[config.mk]
export PLATFORM = ihp-sg13g2
export DESIGN_NAME = br_redirect_ctrl
export DESIGN_NICKNAME = d
export VERILOG_FILES = /design/src/rtl/cpu_defs.sv /design/src/rtl/br_redirect_stats.sv /design/src/rtl/br_redirect_ctrl.sv
export SDC_FILE = /design/constraint.sdc
export NUM_CORES = 1
export LEC_CHECK = 0
export ABC_CLOCK_PERIOD_IN_PS = 1000
export BUFFER_PORTS_ARGS = -buffer_cell sg13g2_buf_4
export CELL_PAD_IN_SITES_DETAIL_PLACEMENT = 0
export CELL_PAD_IN_SITES_GLOBAL_PLACEMENT = 1
export CORE_AREA = 18 18 103 106
export CTS_BUF_LIST = sg13g2_buf_8
export DETAILED_ROUTE_END_ITERATION = 12
export DIE_AREA = 0 0 121 124
export GPL_TIMING_DRIVEN = 0
export PLACE_DENSITY_LB_ADDON = 0.1
export SYNTH_ARGS = -nofsm -noshare
export SYNTH_HDL_FRONTEND = slang
export SYNTH_SLANG_ARGS = --single-unit
[constraint.sdc]
create_clock -name clk -period 1 [get_ports clk]
set_clock_uncertainty 0.15 [all_clocks]
set_input_delay 0.1 -clock clk [delete_from_list [all_inputs] [get_ports clk]]
set_output_delay 0.1 -clock clk [all_outputs]
set_load 0.02 [all_outputs]
[src/rtl/cpu_defs.sv]
// Shared CPU definitions.
//   virt_t            : 32-bit virtual address
//   br_redir_state_e  : branch redirect controller FSM states
package cpu_defs;

  typedef logic [31:0] virt_t;

  typedef enum logic [1:0] {
    IDLE    = 2'd0,
    WAIT_DS = 2'd1,
    REDIR   = 2'd2
  } br_redir_state_e;

  localparam virt_t TGT_RESET = 32'h0000_0000;

endpackage

[src/rtl/br_redirect_stats.sv]
// Branch redirect statistics counters.
// Only instantiated when BR_REDIRECT_STATS_EN is defined.
//   clk, resetn  : clock, async active-low reset
//   accept       : a taken branch was accepted this cycle
//   in_wait_ds   : controller is waiting for the delay slot this cycle
//   taken_cnt    : number of accept cycles (wraps)
//   ds_wait_cnt  : number of cycles spent in WAIT_DS (wraps)
module br_redirect_stats (
  input  logic        clk,
  input  logic        resetn,
  input  logic        accept,
  input  logic        in_wait_ds,
  output logic [31:0] taken_cnt,
  output logic [31:0] ds_wait_cnt
);

  // Flush is intentionally not an input: the counters survive flushes.
  always_ff @(posedge clk or negedge resetn) begin
    if (!resetn) begin
      taken_cnt   <= 32'd0;
      ds_wait_cnt <= 32'd0;
    end else begin
      if (accept)     taken_cnt   <= taken_cnt + 32'd1;
      if (in_wait_ds) ds_wait_cnt <= ds_wait_cnt + 32'd1;
    end
  end

endmodule

[src/rtl/br_redirect_ctrl.sv]
// Branch redirect controller: holds a resolved branch target until the
// delay slot has been fetched, then steers fetch to that target until the
// instruction memory accepts the request.
// Optional: BR_REDIRECT_STATS_EN adds taken_cnt / ds_wait_cnt outputs.
// Ports:
//   clk, resetn              : clock, async active-low reset
//   br_taken, br_stall       : branch resolution from ID
//   br_target                : resolved target PC
//   ds_to_es_fire            : branch leaves ID this cycle
//   fs_valid                 : IF holds an instruction (delay slot)
//   inst_req_ready           : instruction memory accepts the request
//   flush                    : exception/ERET flush from WB
//   redirect_valid           : fetch must use redirect_pc
//   redirect_pc              : held branch target
//   busy                     : FSM is not IDLE
//
// state   | meaning
// --------+-----------------------------------------------------
// IDLE    | no pending redirect
// WAIT_DS | target captured, delay slot not yet in IF
// REDIR   | delay slot fetched, presenting redirect to fetch
module br_redirect_ctrl
  import cpu_defs::*;
(
  input  logic        clk,
  input  logic        resetn,
  input  logic        br_taken,
  input  logic        br_stall,
  input  virt_t       br_target,
  input  logic        ds_to_es_fire,
  input  logic        fs_valid,
  input  logic        inst_req_ready,
  input  logic        flush,
  output logic        redirect_valid,
  output virt_t       redirect_pc,
  output logic        busy
`ifdef BR_REDIRECT_STATS_EN
  ,
  output logic [31:0] taken_cnt,
  output logic [31:0] ds_wait_cnt
`endif
);

  br_redir_state_e state_q, state_d;
  virt_t           target_q;
  logic            accept;
  logic            capture;

  assign accept  = br_taken & ~br_stall & ds_to_es_fire & ~flush;
  // Accepts outside IDLE are dropped so the held target cannot move.
  assign capture = accept & (state_q == IDLE);

  always_ff @(posedge clk or negedge resetn) begin
    if (!resetn) begin
      state_q  <= IDLE;
      target_q <= TGT_RESET;
    end else begin
      state_q <= state_d;
      if (capture) target_q <= br_target;
    end
  end

  always_comb begin
    state_d = state_q;
    if (flush) begin
      state_d = IDLE;
    end else begin
      unique case (state_q)
        IDLE:    if (accept) state_d = fs_valid ? REDIR : WAIT_DS;
        WAIT_DS: if (fs_valid) state_d = REDIR;
        REDIR:   if (inst_req_ready) state_d = IDLE;
        default: state_d = IDLE;
      endcase
    end
  end

  // Flush masks the redirect in the same cycle it arrives.
  assign redirect_valid = (state_q == REDIR) & ~flush;
  assign redirect_pc    = target_q;
  assign busy           = (state_q != IDLE);

`ifdef BR_REDIRECT_STATS_EN
  br_redirect_stats u_stats (
    .clk         (clk),
    .resetn      (resetn),
    .accept      (accept),
    .in_wait_ds  (state_q == WAIT_DS),
    .taken_cnt   (taken_cnt),
    .ds_wait_cnt (ds_wait_cnt)
  );
`endif

endmodule

# Word level (Yosys, flattened, before mapping)
# Index checks and enable logic that the tools add are counted.
[word_totals] reg_bits=34 latch_bits=0 ramBits=0 romBits=0 input_bits=40 word_cells=23 n_memories=0
[classes] addsub=0 mul=0 n_div=0 order_cmp=0 n_eq_ne=5 shifts=0 muxes=6 n_bitwise=7 n_reduce_logical=3
[op_table] op="2-to-1 mux 2 bit" n=5
[op_table] op="inequality test 3 bit, second input constant" n=3
[op_table] op="one-hot mux 2 bit (3 select lines)" n=1
[op_table] op="bitwise AND 1 bit" n=5
[op_table] op="AND reduction 3 bit" n=1
[op_table] op="equality test 2 x 1 -> 1 bit, second input constant" n=1
[op_table] op="equality test 2 bit, second input constant" n=1
[op_table] op="logical NOT 2 bit" n=1
[op_table] op="NOT 1 bit" n=2
[op_table] op="nonzero test 2 bit" n=1

# Longest topological paths before layout
# Gate-level depths: netlist (run 1).
[logic_depth] ltp_word=7 mapped_depth=5

# Worst setup path after synthesis (run 1)
# No wires, ideal clock.
[synth_timing] path_kind="reg2reg" from="register state_q[0]" to="register target_q[0], in the netlist redirect_pc[0]" setup_time_ns=0.119 arrival_ns=0.765 path_slack_ns=-0.034 path_stages_with_launch=6 n_path_buf=2 cell_sequence="dfrbpq_1 > or2_1 > nand3b_1 > buf_4 > buf_8 > mux2_1"
[synth_between] elab_chain_len=2
[synth_rtl] item="start: declaration" line_no="br_redirect_ctrl.sv:44" text="br_redir_state_e state_q, state_d;"
[synth_rtl] item="start signal: assignment" line_no="br_redirect_ctrl.sv:58" text="state_q <= state_d;"
[synth_rtl] item="logical NOT 2 bit" line_no="br_redirect_ctrl.sv:51" text="assign capture = accept & (state_q == IDLE);"
[synth_rtl] item="bitwise AND 1 bit" line_no="br_redirect_ctrl.sv:51"
[synth_rtl] item="end signal: assignment" line_no="br_redirect_ctrl.sv:59" text="if (capture) target_q <= br_target;"
[synth_rtl] item="end: declaration" line_no="br_redirect_ctrl.sv:45" text="virt_t target_q;"
# No other way between the ends.
# A chain may end at the register's enable or synchronous reset.

# Worst setup path after layout (run 1)
[layout_timing] from="register state_q[1]" to="register target_q[12], in the netlist redirect_pc[12]"
# The elaborated chain is that of the path after synthesis.

==> key figures, run 1 <==
Outcome
  – Outcome: finished with violations
  – Violated checks: negative setup slack

GRT
  – Grt ovf: 0
  – Vias in the first global route: 1257
  – GRT Util Overall: 0.0555
  – Number of antenna violations at the first check in global routing: 0
  – First-pass GRT wire length: 8850 um
  – Pin count of the biggest net entering global routing: 9

Pwr
  – Clock network power share: 0.244
  – Logic gate share of total power: 0.217
  – Worst vdd ir: 0.0100 V
  – Net switching fraction of the power: 0.192
  – Int Pwr: 3.47 mW
  – Reg power frac: 0.539
  – Reported leakage power: 229 nW
  – Power spent charging and discharging nets: 0.827 mW
  – Power density normalized to cell area: 942 nW/um^2
  – Total power of the final layout: 4.30 mW

Clock network
  – H-Tree Level Count: 3
  – Clock transition at the registers of the reported paths: 30 ps
  – Root buffer cell: sg13g2_buf_8
  – CTS Buffer Depth: 2
  – Sinks on Clock Net: 34
  – Number of CTS-inserted buffers: 9
  – Clock network latency to the later pin of the worst-skew pair: 170 ps
  – TritonCTS clock tree: built

Synthesis
  – Most area-hungry cell type in the Yosys netlist: sg13g2_dfrbpq_1
  – Ys Warns: 1
  – Count of unique library cells instantiated by Yosys: 13
  – Main area contributors after synthesis: sg13g2_dfrbpq_1, sg13g2_mux2_1, sg13g2_buf_8, sg13g2_nand3b_1, sg13g2_nor2b_1
  – Most common cell in the netlist: sg13g2_dfrbpq_1
  – Number of flip-flops and latches in the synthesized netlist: 34
  – Main synth FF type: sg13g2_dfrbpq_1
  – Net count after synthesis: about 120
  – Syn Std Cell Area: about 2400 um^2
  – Top-area cell type share of the netlist area: 0.682
  – Proportion of synthesized chip area in sequential cells: 0.682
  – Top post-synthesis cells by count: sg13g2_dfrbpq_1, sg13g2_mux2_1, sg13g2_buf_8
  – Cell count after synthesis: just over 80
  – Post-synthesis area per instance: 30.2 um^2

Die
  – Height of the die: approximately 120 um
  – Inserted tap cell count: 0
  – Die outline width: 121 um
  – Core area: 7340 um^2
  – IO Count: 74
  – Number of cell rows: 23
  – Area enclosed by the die boundary: 15000 um^2
  – Starting density of the core: 0.333

STA
  – Final number of hold-violating endpoints: 0
  – Number of max-fanout violations in the final report: 0
  – Fin crit period: approximately 1100 ps
  – Setup repair after global routing missed its margin: yes
  – Final Max Tran Viols: 0
  – Worst hold slack: 33.0 ps
  – Achievable Freq: 913 MHz
  – Worst slew margin relative to its limit: 0.910
  – Final setup vio count: 32
  – Worst-Margin Slew: 227 ps
  – Post-layout worst setup margin: -95.3 ps
  – Share of the cycle needed by the critical path after routing: 1.10

Placed design
  – Port bufs: between 70 and 80
  – Post-Place Cells: 162
  – Placed wire-length estimate after detailed placement: 4430 um
  – Routability Congestion: between 0.5 and 0.6
  – Worst slack at placement: -282 ps

Cells and area
  – Core occupancy in the finished layout: 0.622
  – Reg area: about 1700 um^2
  – Area Overhead vs Synth: 86.9%
  – Footprint of the multi-input gates: 693 um^2
  – Share of cells above drive strength 1: 0.433
  – Final instance count without filler cells: ~220
  – Count of filler cells inserted in the layout: 340
  – Final Net Count: 253
  – Count of antenna diodes in the layout: 0

Detailed routing
  – Average wire length per cell after detail routing: 26.2 um
  – Wire length after detailed routing: between 5000 and 6000 um
  – Via total after detailed routing: 1078
  – Drc violations: 0
  – DRT Pass-1 Iters: 4
  – Count of nets left with antenna violations after detail routing: 0
  – Routed via count divided by cell count: 4.97
  – Detailed router's first-iteration violation count: 30

Critical path
  – Critical path buffers and inverters: 3
  – Arrival time worst endpoint: between 900 and 1000 ps
  – Cells on worst reg2reg path: 6
  – Start-to-end type of the worst setup path: register to register
  – Max FO, Critical Path: 8
  – Cell-by-cell trace of the critical path: or2_1, nand3b_1, buf_8, buf_8, buf_16, mux2_1
  – Critical Path Start Type: register
  – CP max stage delay: between 150 and 200 ps
  – Number of stages on the worst setup path: 6
  – Data required time of the critical path: approximately 900 ps
  – Top cell by count, worst path: sg13g2_buf_8
  – Worst-path cell with the longest stage delay: sg13g2_dfrbpq_1
  – Critical path's top delay family: buffers and inverters
  – Critical Path End Type: register

Worst hold path
  – Number of cells traversed by the worst hold path: 3
  – Hold Crit Class: input port to register

Flow run
  – Max cap viols: 0
-- final cells by class --
class	count	share of cell area
repair buffers	121	0.407
flip-flops and latches	34	0.365
multi-input cells	42	0.152
clock buffers	9	0.0465
plain buffers	4	0.0207
clock inverters	6	0.00715
inverters	1	0.00159
-- worst min-delay path: cells and delay by family --
kind / cells / cell delay, ps
AO/OA/AOI/OAI: 1 / 40
buffers and inverters: 1 / 80
AND/OR/NAND/NOR: 1 / 90
-- sequential cells by signal, summed over array words and instances (netlist names) --
signal,flops
redirect_pc,32
state_q,2
-- through the flow --
step           TNS, ps  instance area, um^2
2_1_floorplan    -1020                 2440
3_3_place_gp      -819                 3500
3_5_place_dp     -8380                 3560
4_1_cts          -2520                 4530
5_1_grt          -4100                 4570
6_report         -2350                 4570
-- power by group through the flow --
stage	clock network, mW	logic (mW)	registers (mW)
5_1_grt	1.15	0.992	2.34
3_5_place_dp	0	0.843	2.33
3_3_place_gp	0	0.824	2.33
4_1_cts	1.08	0.945	2.32
2_1_floorplan	0	0.174	2.48
6_report	1.05	0.935	2.32
-- cells in the final DEF, fill, tap and decap left out, drive strengths merged --
cell / Yosys / routed
mux2: 32 / 32
dfrbpq: 34 / 34
a21oi: 1 / 1
o21ai: 1 / 1
dlygate4sd3: 0 / 35
or4: 1 / 1
buf: 4 / 99
nand3b: 2 / 2
inv: 1 / 7
nor4: 1 / 1
or2: 1 / 1
nor2b: 2 / 2
nor3: 1 / 1
-- what timing repair did --
action,4_1_cts,5_1_grt
gates resized for setup,15,4
pin swaps,1,1
setup buffers,4,1
endpoints found under the setup margin,38,33
hold buffers,35,0
hold endpoints to repair,34,0
-- worst paths after layout --
check,end,from,slack (ps)
setup / recovery,redirect_pc[12]$_DFFE_PN0P_,state_q[1]$_DFFE_PN0P_,-100
hold / removal,state_q[1]$_DFFE_PN0P_,flush,30
setup reg to reg,redirect_pc[12]$_DFFE_PN0P_,state_q[1]$_DFFE_PN0P_,-100
hold reg to reg,redirect_pc[20]$_DFFE_PN0P_,redirect_pc[20]$_DFFE_PN0P_,170
max in group asynchronous,redirect_pc[23]$_DFFE_PN0P_,resetn,80
min in group asynchronous,redirect_pc[24]$_DFFE_PN0P_,resetn,160
-- logic make-up after synthesis --
group	synth area share
AND/OR/NAND/NOR	0.0357
flip-flops	0.682
multiplexers	0.238
buffers and inverters	0.0371
AO/OA/AOI/OAI	0.00743
-- per-layer routing --
layer   wire length (um)  GRT usage  vias up
Metal3              2370     0.0864        4
Metal2              3270      0.141      484
Metal1                 -          -      590
Metal5                 0          0        -
Metal4                57          0        0
Note: power is estimated with default switching activity, not from simulation.
==> inputs of run 2 (changes only) <==
--- a/config.mk
+++ b/config.mk
@@ -7,14 +7,15 @@
 export LEC_CHECK = 0
 export ABC_CLOCK_PERIOD_IN_PS = 1000
 export BUFFER_PORTS_ARGS = -buffer_cell sg13g2_buf_4
-export CELL_PAD_IN_SITES_DETAIL_PLACEMENT = 0
-export CELL_PAD_IN_SITES_GLOBAL_PLACEMENT = 1
-export CORE_AREA = 18 18 103 106
+export CELL_PAD_IN_SITES_DETAIL_PLACEMENT = 1
+export CELL_PAD_IN_SITES_GLOBAL_PLACEMENT = 2
+export CORE_AREA = 18 18 111 114
 export CTS_BUF_LIST = sg13g2_buf_8
 export DETAILED_ROUTE_END_ITERATION = 12
-export DIE_AREA = 0 0 121 124
+export DIE_AREA = 0 0 129 132
 export GPL_TIMING_DRIVEN = 0
 export PLACE_DENSITY_LB_ADDON = 0.1
+export SKIP_LAST_GASP = 1
 export SYNTH_ARGS = -nofsm -noshare
 export SYNTH_HDL_FRONTEND = slang
 export SYNTH_SLANG_ARGS = --single-unit
==> run 2 against run 1 <==
Compared with the run above:
- the flow still finishes with violations (negative setup slack)
- sequential cell count did not move
- register-to-register slack got worse by 20 ps
- wire length grew 12%
- core utilization fell by 9.9 points
- setup slack got worse by 20 ps
- global-route usage is 0.14 points lower
- die area grew 13%
- largest power group unchanged
==> key figures, run 2 (synthesized netlist as in run 1, its figures left out) <==
Outcome
  – Outcome: finished with violations
  – Violated checks: negative setup slack

Placed design
  – Worst slack at placement: -290 ps (-7.53 ps)
  – Placed wire-length estimate after detailed placement: 4590 um (+3.7%)
  – Port bufs: 73 (unchanged)
  – Post-Place Cells: 162 (unchanged)
  – Routability Congestion: 0.510 (-6.4%)
  – Total cell area at the placement stage: 3560 um^2 (unchanged)

Detailed routing
  – Detailed router's first-iteration violation count: 35 (+17%)
  – Metal4 wire len: 16 um (-72%)
  – Metal2 layer wirelength in the final routing: 3720 um (+14%)
  – Drc violations: 0 (unchanged)
  – Via total after detailed routing: 1091 (+1.2%)
  – Average wire length per cell after detail routing: 29.1 um (+11%)
  – Highest layer used for signal routing: Metal4
  – Routed length on Metal3: 2640 um (+11%)
  – Routed via count divided by cell count: 4.98 (+0.28%)
  – Wire length after detailed routing: 6370 um (+12%)
  – DRT Pass-1 Iters: 3 (-1)
  – Count of nets left with antenna violations after detail routing: 0 (unchanged)

Critical path
  – Minimum setup slack among reg-to-reg paths: -120 ps (-20 ps)
  – Destination of the worst register-to-register timing path: redirect_pc[1]$_DFFE_PN0P_
  – Data required time of the critical path: 900 ps (about the same)
  – Critical Path End Type: register
  – Cells on worst reg2reg path: 6 (unchanged)
  – Critical Path Start Type: register
  – CP max stage delay: 180 ps (about the same)
  – Start-to-end type of the worst setup path: register to register
  – Top cell by count, worst path: sg13g2_buf_8
  – Worst-path cell with the longest stage delay: sg13g2_dfrbpq_2
  – Cell-by-cell trace of the critical path: or2_1, nand3b_1, buf_8, buf_8, buf_16, mux2_1
  – Arrival time worst endpoint: 1010 ps (+20 ps)
  – Startpoint of the worst-slack reg-to-reg timing path: state_q[1]$_DFFE_PN0P_
  – Max FO, Critical Path: 8 (unchanged)

Pwr
  – Worst vdd ir: 0.00657 V (-34%)
  – Total power of the final layout: 4.33 mW (+0.69%)
  – Power density normalized to cell area: 947 nW/um^2 (+0.45%)
  – Reported leakage power: 299 nW (+31%)

GRT
  – GRT Util Overall: 0.0541 (-0.00143)
  – Pin count of the biggest net entering global routing: 9 (unchanged)
  – Grt ovf: 0 (unchanged)
  – Vias in the first global route: 1271 (+1.1%)
  – First-pass GRT wire length: 9610 um (+8.6%)
  – Number of antenna violations at the first check in global routing: 0 (unchanged)

Die
  – IO Count: 74 (unchanged)
  – Height of the die: 132 um (+6.5%)
  – Number of cell rows: 25 (+8.7%)
  – Starting density of the core: 0.279 (-0.0535)
  – Inserted tap cell count: 0 (unchanged)
  – Die outline width: 129 um (+6.6%)
  – Core area: 8750 um^2 (+19%)
  – Area enclosed by the die boundary: 17000 um^2 (+13%)

STA
  – Share of the cycle needed by the critical path after routing: 1.12 (+0.0199)
  – Setup TNS: -2910 ps (-567 ps)
  – Fin crit period: 1120 ps (+19.9 ps)
  – Worst slew margin relative to its limit: 0.911 (+0.00176)
  – Post-layout worst setup margin: -115 ps (-19.9 ps)
  – Number of max-fanout violations in the final report: 0 (unchanged)
  – Setup repair after global routing missed its margin: yes
  – Final setup vio count: 33 (+3.1%)
  – Worst-Margin Slew: 222 ps (-4.41 ps)
  – Achievable Freq: 897 MHz (-1.8%)
  – Final number of hold-violating endpoints: 0 (unchanged)
  – Final Max Tran Viols: 0 (unchanged)

Flow run
  – Max cap viols: 0 (unchanged)

Cells and area
  – Area Overhead vs Synth: 87.4%
  – Share of cells above drive strength 1: 0.434 (+0.000610)
  – Most common cell after layout, fill and taps aside: sg13g2_buf_4
  – Flip-flop count of the largest register, all copies and words added: 32 (unchanged)
  – Final instance count without filler cells: 219 (+0.92%)
  – Final Net Count: 255 (+0.79%)
  – Count of antenna diodes in the layout: 0 (unchanged)
  – Finished layout cell area: 4580 um^2 (+0.24%)
  – Commonest cells after routing, fill and taps aside: sg13g2_buf_4, sg13g2_dlygate4sd3_1, sg13g2_mux2_1, sg13g2_dfrbpq_1, sg13g2_buf_8
  – Count of filler cells inserted in the layout: 518 (+52%)

Worst hold path
  – Hold path startpoint: flush
  – Hold worst-path end: state_q[1]$_DFFE_PN0P_
  – Number of cells traversed by the worst hold path: 3 (unchanged)
  – Hold Crit Class: input port to register

Clock network
  – Clock transition at the registers of the reported paths: 30 ps (about the same)
  – CTS Buffer Depth: 2 (unchanged)
  – H-Tree Level Count: 3 (unchanged)
  – Sinks on Clock Net: 34 (unchanged)
  – Root buffer cell: sg13g2_buf_8
  – Clock network latency to the later pin of the worst-skew pair: 170 ps (about the same)
  – TritonCTS clock tree: built
  – Number of CTS-inserted buffers: 9 (unchanged)
-- run 2: stage by stage --
step           utilization  hold slack [ps]
5_1_grt              0.523             38.7
3_5_place_dp         0.407             97.9
6_report             0.523             27.7
3_3_place_gp         0.400             93.7
2_1_floorplan            -             9.40
4_1_cts              0.521             14.6
-- run 2: layer usage --
metal,GRT usage,vias up
Metal1,-,587
Metal2,0.141,502
Metal3,0.0814,2
Metal4,0,0
Metal5,0,-
-- run 2: layout make-up --
class | instances | area [um^2] | area share
Timing Repair Buffer | 123 | 1870 | 0.408
Sequential cell | 34 | 1670 | 0.365
Multi-Input combinational cell | 42 | 693 | 0.151
Clock buffer | 9 | 212 | 0.0464
Buffer | 4 | 94.3 | 0.0206
Clock inverter | 6 | 32.7 | 0.00714
Inverter | 1 | 7.26 | 0.00159
-- run 2: worst max path at each step --
stage | start | endpoint | slack, ps | depth (start not counted)
3_5_place_dp | state_q[0]$_DFFE_PN0P_ | redirect_pc[11]$_DFFE_PN0P_ | -290 | 6
2_1_floorplan | state_q[0]$_DFFE_PN0P_ | redirect_pc[0]$_DFFE_PN0P_ | -30 | 5
3_3_place_gp | state_q[0]$_DFFE_PN0P_ | redirect_pc[31]$_DFFE_PN0P_ | -30 | 5
6_report | state_q[1]$_DFFE_PN0P_ | redirect_pc[1]$_DFFE_PN0P_ | -120 | 6
4_1_cts | state_q[0]$_DFFE_PN0P_ | redirect_pc[1]$_DFFE_PN0P_ | -110 | 6
5_1_grt | state_q[1]$_DFFE_PN0P_ | redirect_pc[3]$_DFFE_PN0P_ | -170 | 6
-- run 2: report_power, final --
| group | internal (mW) | switching, mW |
|---|---|---|
| registers | 2.21 | 0.107 |
| clock network | 0.678 | 0.397 |
| logic | 0.585 | 0.352 |
-- run 2: what timing repair did --
item / in CTS / in global routing
hold buffers: 35 / 0
endpoints found under the setup margin: 38 / 42
setup buffers: 8 / 0
endpoints found under the hold margin: 34 / 0
resized for setup: 16 / 4
pin swaps: 1 / 1
-- run 2: critical path: cells and delay by family (launching register included) --
| family | cells | cell delay [ps] |
|---|---|---|
| buffers and inverters | 3 | 280 |
| DFF | 1 | 180 |
| muxes | 1 | 130 |
| and+or+nand+nor | 2 | 260 |
==> inputs of run 3 (changes only) <==
--- a/config.mk
+++ b/config.mk
@@ -15,6 +15,7 @@
 export DIE_AREA = 0 0 129 132
 export GPL_TIMING_DRIVEN = 0
 export PLACE_DENSITY_LB_ADDON = 0.1
+export RECOVER_POWER = 25
 export SKIP_LAST_GASP = 1
 export SYNTH_ARGS = -nofsm -noshare
 export SYNTH_HDL_FRONTEND = slang
==> run 3 against run 2 <==
Compared with the run above:
- the run still ends with negative setup slack unresolved
- maximum frequency about the same
- largest cell class unchanged
- critical path type unchanged
- cell area decreased by 1.1%
- wire length unchanged
- die area unchanged
==> key figures, run 3 (synthesized netlist as in run 1, its figures left out) <==
Critical path
  – Critical Path End Type: register
  – Minimum setup slack among reg-to-reg paths: -120 ps (about the same)
  – Arrival time worst endpoint: 1010 ps (about the same)
  – Data required time of the critical path: 900 ps (about the same)
  – Critical Path Start Type: register
  – Start-to-end type of the worst setup path: register to register
  – Max FO, Critical Path: 8 (unchanged)
  – Cells on worst reg2reg path: 6 (unchanged)

STA
  – Post-layout worst setup margin: -115 ps (-0.0330 ps)
  – Number of max-fanout violations in the final report: 0 (unchanged)
  – Share of the cycle needed by the critical path after routing: 1.12 (about the same)
  – Worst slew margin relative to its limit: 0.910 (-0.00100)
  – Worst hold slack: 27.7 ps (+0.0796 ps)
  – Final number of hold-violating endpoints: 0 (unchanged)
  – Setup TNS: -3220 ps (-304 ps)
  – Fin crit period: 1120 ps (+0.0330 ps)
  – Achievable Freq: 897 MHz (about the same)
  – Final Max Tran Viols: 0 (unchanged)
  – Final setup vio count: 41 (+24%)
  – Setup repair after global routing missed its margin: yes
  – Worst-Margin Slew: 225 ps (+2.52 ps)

Pwr
  – Clock network power share: 0.251 (+0.003)
  – Worst vdd ir: 0.00657 V (about the same)
  – Int Pwr: 3.44 mW (-1.2%)
  – Total power of the final layout: 4.29 mW (-1.0%)
  – Power spent charging and discharging nets: 0.851 mW (-0.55%)
  – Logic gate share of total power: 0.209 (-0.007)
  – Reported leakage power: 300 nW (+0.31%)
  – Power density normalized to cell area: 948 nW/um^2 (+0.11%)
  – Net switching fraction of the power: 0.199 (+0.000980)
  – Reg power frac: 0.540 (+0.004)

Placed design
  – Total cell area at the placement stage: 3560 um^2 (unchanged)
  – Post-Place Cells: 162 (unchanged)
  – Routability Congestion: 0.510 (unchanged)
  – Worst slack at placement: -290 ps (unchanged)
  – Port bufs: 73 (unchanged)
  – Placed wire-length estimate after detailed placement: 4590 um (unchanged)

Clock network
  – H-Tree Level Count: 3 (unchanged)
  – CTS Buffer Depth: 2 (unchanged)
  – Sinks on Clock Net: 34 (unchanged)
  – Clock transition at the registers of the reported paths: 30 ps (about the same)
  – Number of CTS-inserted buffers: 9 (unchanged)
  – TritonCTS clock tree: built
  – Clock network latency to the later pin of the worst-skew pair: 170 ps (about the same)
  – Root buffer cell: sg13g2_buf_8

Detailed routing
  – DRT Pass-1 Iters: 3 (unchanged)
  – Drc violations: 0 (unchanged)
  – Detailed router's first-iteration violation count: 34 (-2.9%)
  – Average wire length per cell after detail routing: 29.1 um (unchanged)
  – Highest layer used for signal routing: Metal4
  – Count of nets left with antenna violations after detail routing: 0 (unchanged)
  – Metal4 wire len: 16 um (unchanged)
  – Routed length on Metal3: 2630 um (-0.27%)
  – Routed via count divided by cell count: 4.96 (-0.46%)
  – Wire length after detailed routing: 6370 um (unchanged)
  – Via total after detailed routing: 1086 (-0.46%)
  – Metal2 layer wirelength in the final routing: 3730 um (+0.19%)

Cells and area
  – Most common cell after layout, fill and taps aside: sg13g2_buf_4
  – Commonest cells after routing, fill and taps aside: sg13g2_buf_4, sg13g2_dlygate4sd3_1, sg13g2_mux2_1, sg13g2_dfrbpq_1, sg13g2_buf_1
  – Final Net Count: 255 (unchanged)
  – Share of cells above drive strength 1: 0.393 (-0.0411)
  – Final instance count without filler cells: 219 (unchanged)
  – Count of filler cells inserted in the layout: 525 (+1.4%)
  – Count of antenna diodes in the layout: 0 (unchanged)
  – Flip-flop count of the largest register, all copies and words added: 32 (unchanged)
  – Finished layout cell area: 4520 um^2 (-1.1%)
  – Core occupancy in the finished layout: 0.517 (-0.00601)
  – Area Overhead vs Synth: 85.2%

Die
  – Die outline width: 129 um (unchanged)
  – Starting density of the core: 0.279 (unchanged)
  – Height of the die: 132 um (unchanged)
  – Number of cell rows: 25 (unchanged)
  – Area enclosed by the die boundary: 17000 um^2 (unchanged)
  – IO Count: 74 (unchanged)
  – Core area: 8750 um^2 (unchanged)
  – Inserted tap cell count: 0 (unchanged)

GRT
  – First-pass GRT wire length: 9610 um (unchanged)
  – Number of antenna violations at the first check in global routing: 0 (unchanged)
  – Grt ovf: 0 (unchanged)
  – Pin count of the biggest net entering global routing: 9 (unchanged)
  – GRT Util Overall: 0.0541 (unchanged)
  – Vias in the first global route: 1271 (unchanged)

Outcome
  – Violated checks: negative setup slack
  – Outcome: finished with violations

Flow run
  – Max cap viols: 0 (unchanged)

Worst hold path
  – Number of cells traversed by the worst hold path: 3 (unchanged)
  – Hold Crit Class: input port to register
run 3: path summary, 6_finish.rpt:
path / from / to
max: state_q[1]$_DFFE_PN0P_ / redirect_pc[1]$_DFFE_PN0P_
min: flush / state_q[1]$_DFFE_PN0P_
max reg2reg: state_q[1]$_DFFE_PN0P_ / redirect_pc[1]$_DFFE_PN0P_
min reg2reg: redirect_pc[21]$_DFFE_PN0P_ / redirect_pc[21]$_DFFE_PN0P_
max in group asynchronous: resetn / redirect_pc[23]$_DFFE_PN0P_
min in group asynchronous: resetn / redirect_pc[24]$_DFFE_PN0P_
run 3: final cells by class:
type / instances / area [um^2] / share of cell area
clock inverters: 6 / 32.7 / 0.00722
clock buffers: 9 / 212 / 0.0469
multi-input cells: 42 / 693 / 0.153
plain buffers: 4 / 94.3 / 0.0209
flip-flops and latches: 34 / 1670 / 0.369
inverters: 1 / 7.26 / 0.00160
repair buffers: 123 / 1810 / 0.401
run 3: routing by layer:
metal / GRT usage / vias to the layer above
Metal5: 0 / -
Metal4: 0 / 0
Metal3: 0.0814 / 2
Metal2: 0.141 / 496
Metal1: - / 588
run 3: repair_timing:
action / 4_1_cts / 5_1_grt
pin swaps: 1 / 1
setup endpoints to repair: 38 / 42
hold endpoints to repair: 34 / 0
resized for setup: 16 / 4
setup buffers: 8 / 0
hold buffers: 35 / 0
run 3: power groups by stage:
stage	combinational, mW	clock, mW	sequential [mW]
4_1_cts	0.949	1.11	2.33
2_1_floorplan	0.174	0	2.48
3_5_place_dp	0.844	0	2.33
5_1_grt	0.955	1.16	2.34
3_3_place_gp	0.830	0	2.33
6_report	0.896	1.07	2.32
run 3: critical path, cell delays in order, from the launching register on:
cell and delay (ps):
sg13g2_dfrbpq_2 180, sg13g2_or2_1 120, sg13g2_nand3b_1 140, sg13g2_buf_8 120, sg13g2_buf_8 80, sg13g2_buf_16 80, sg13g2_mux2_1 130
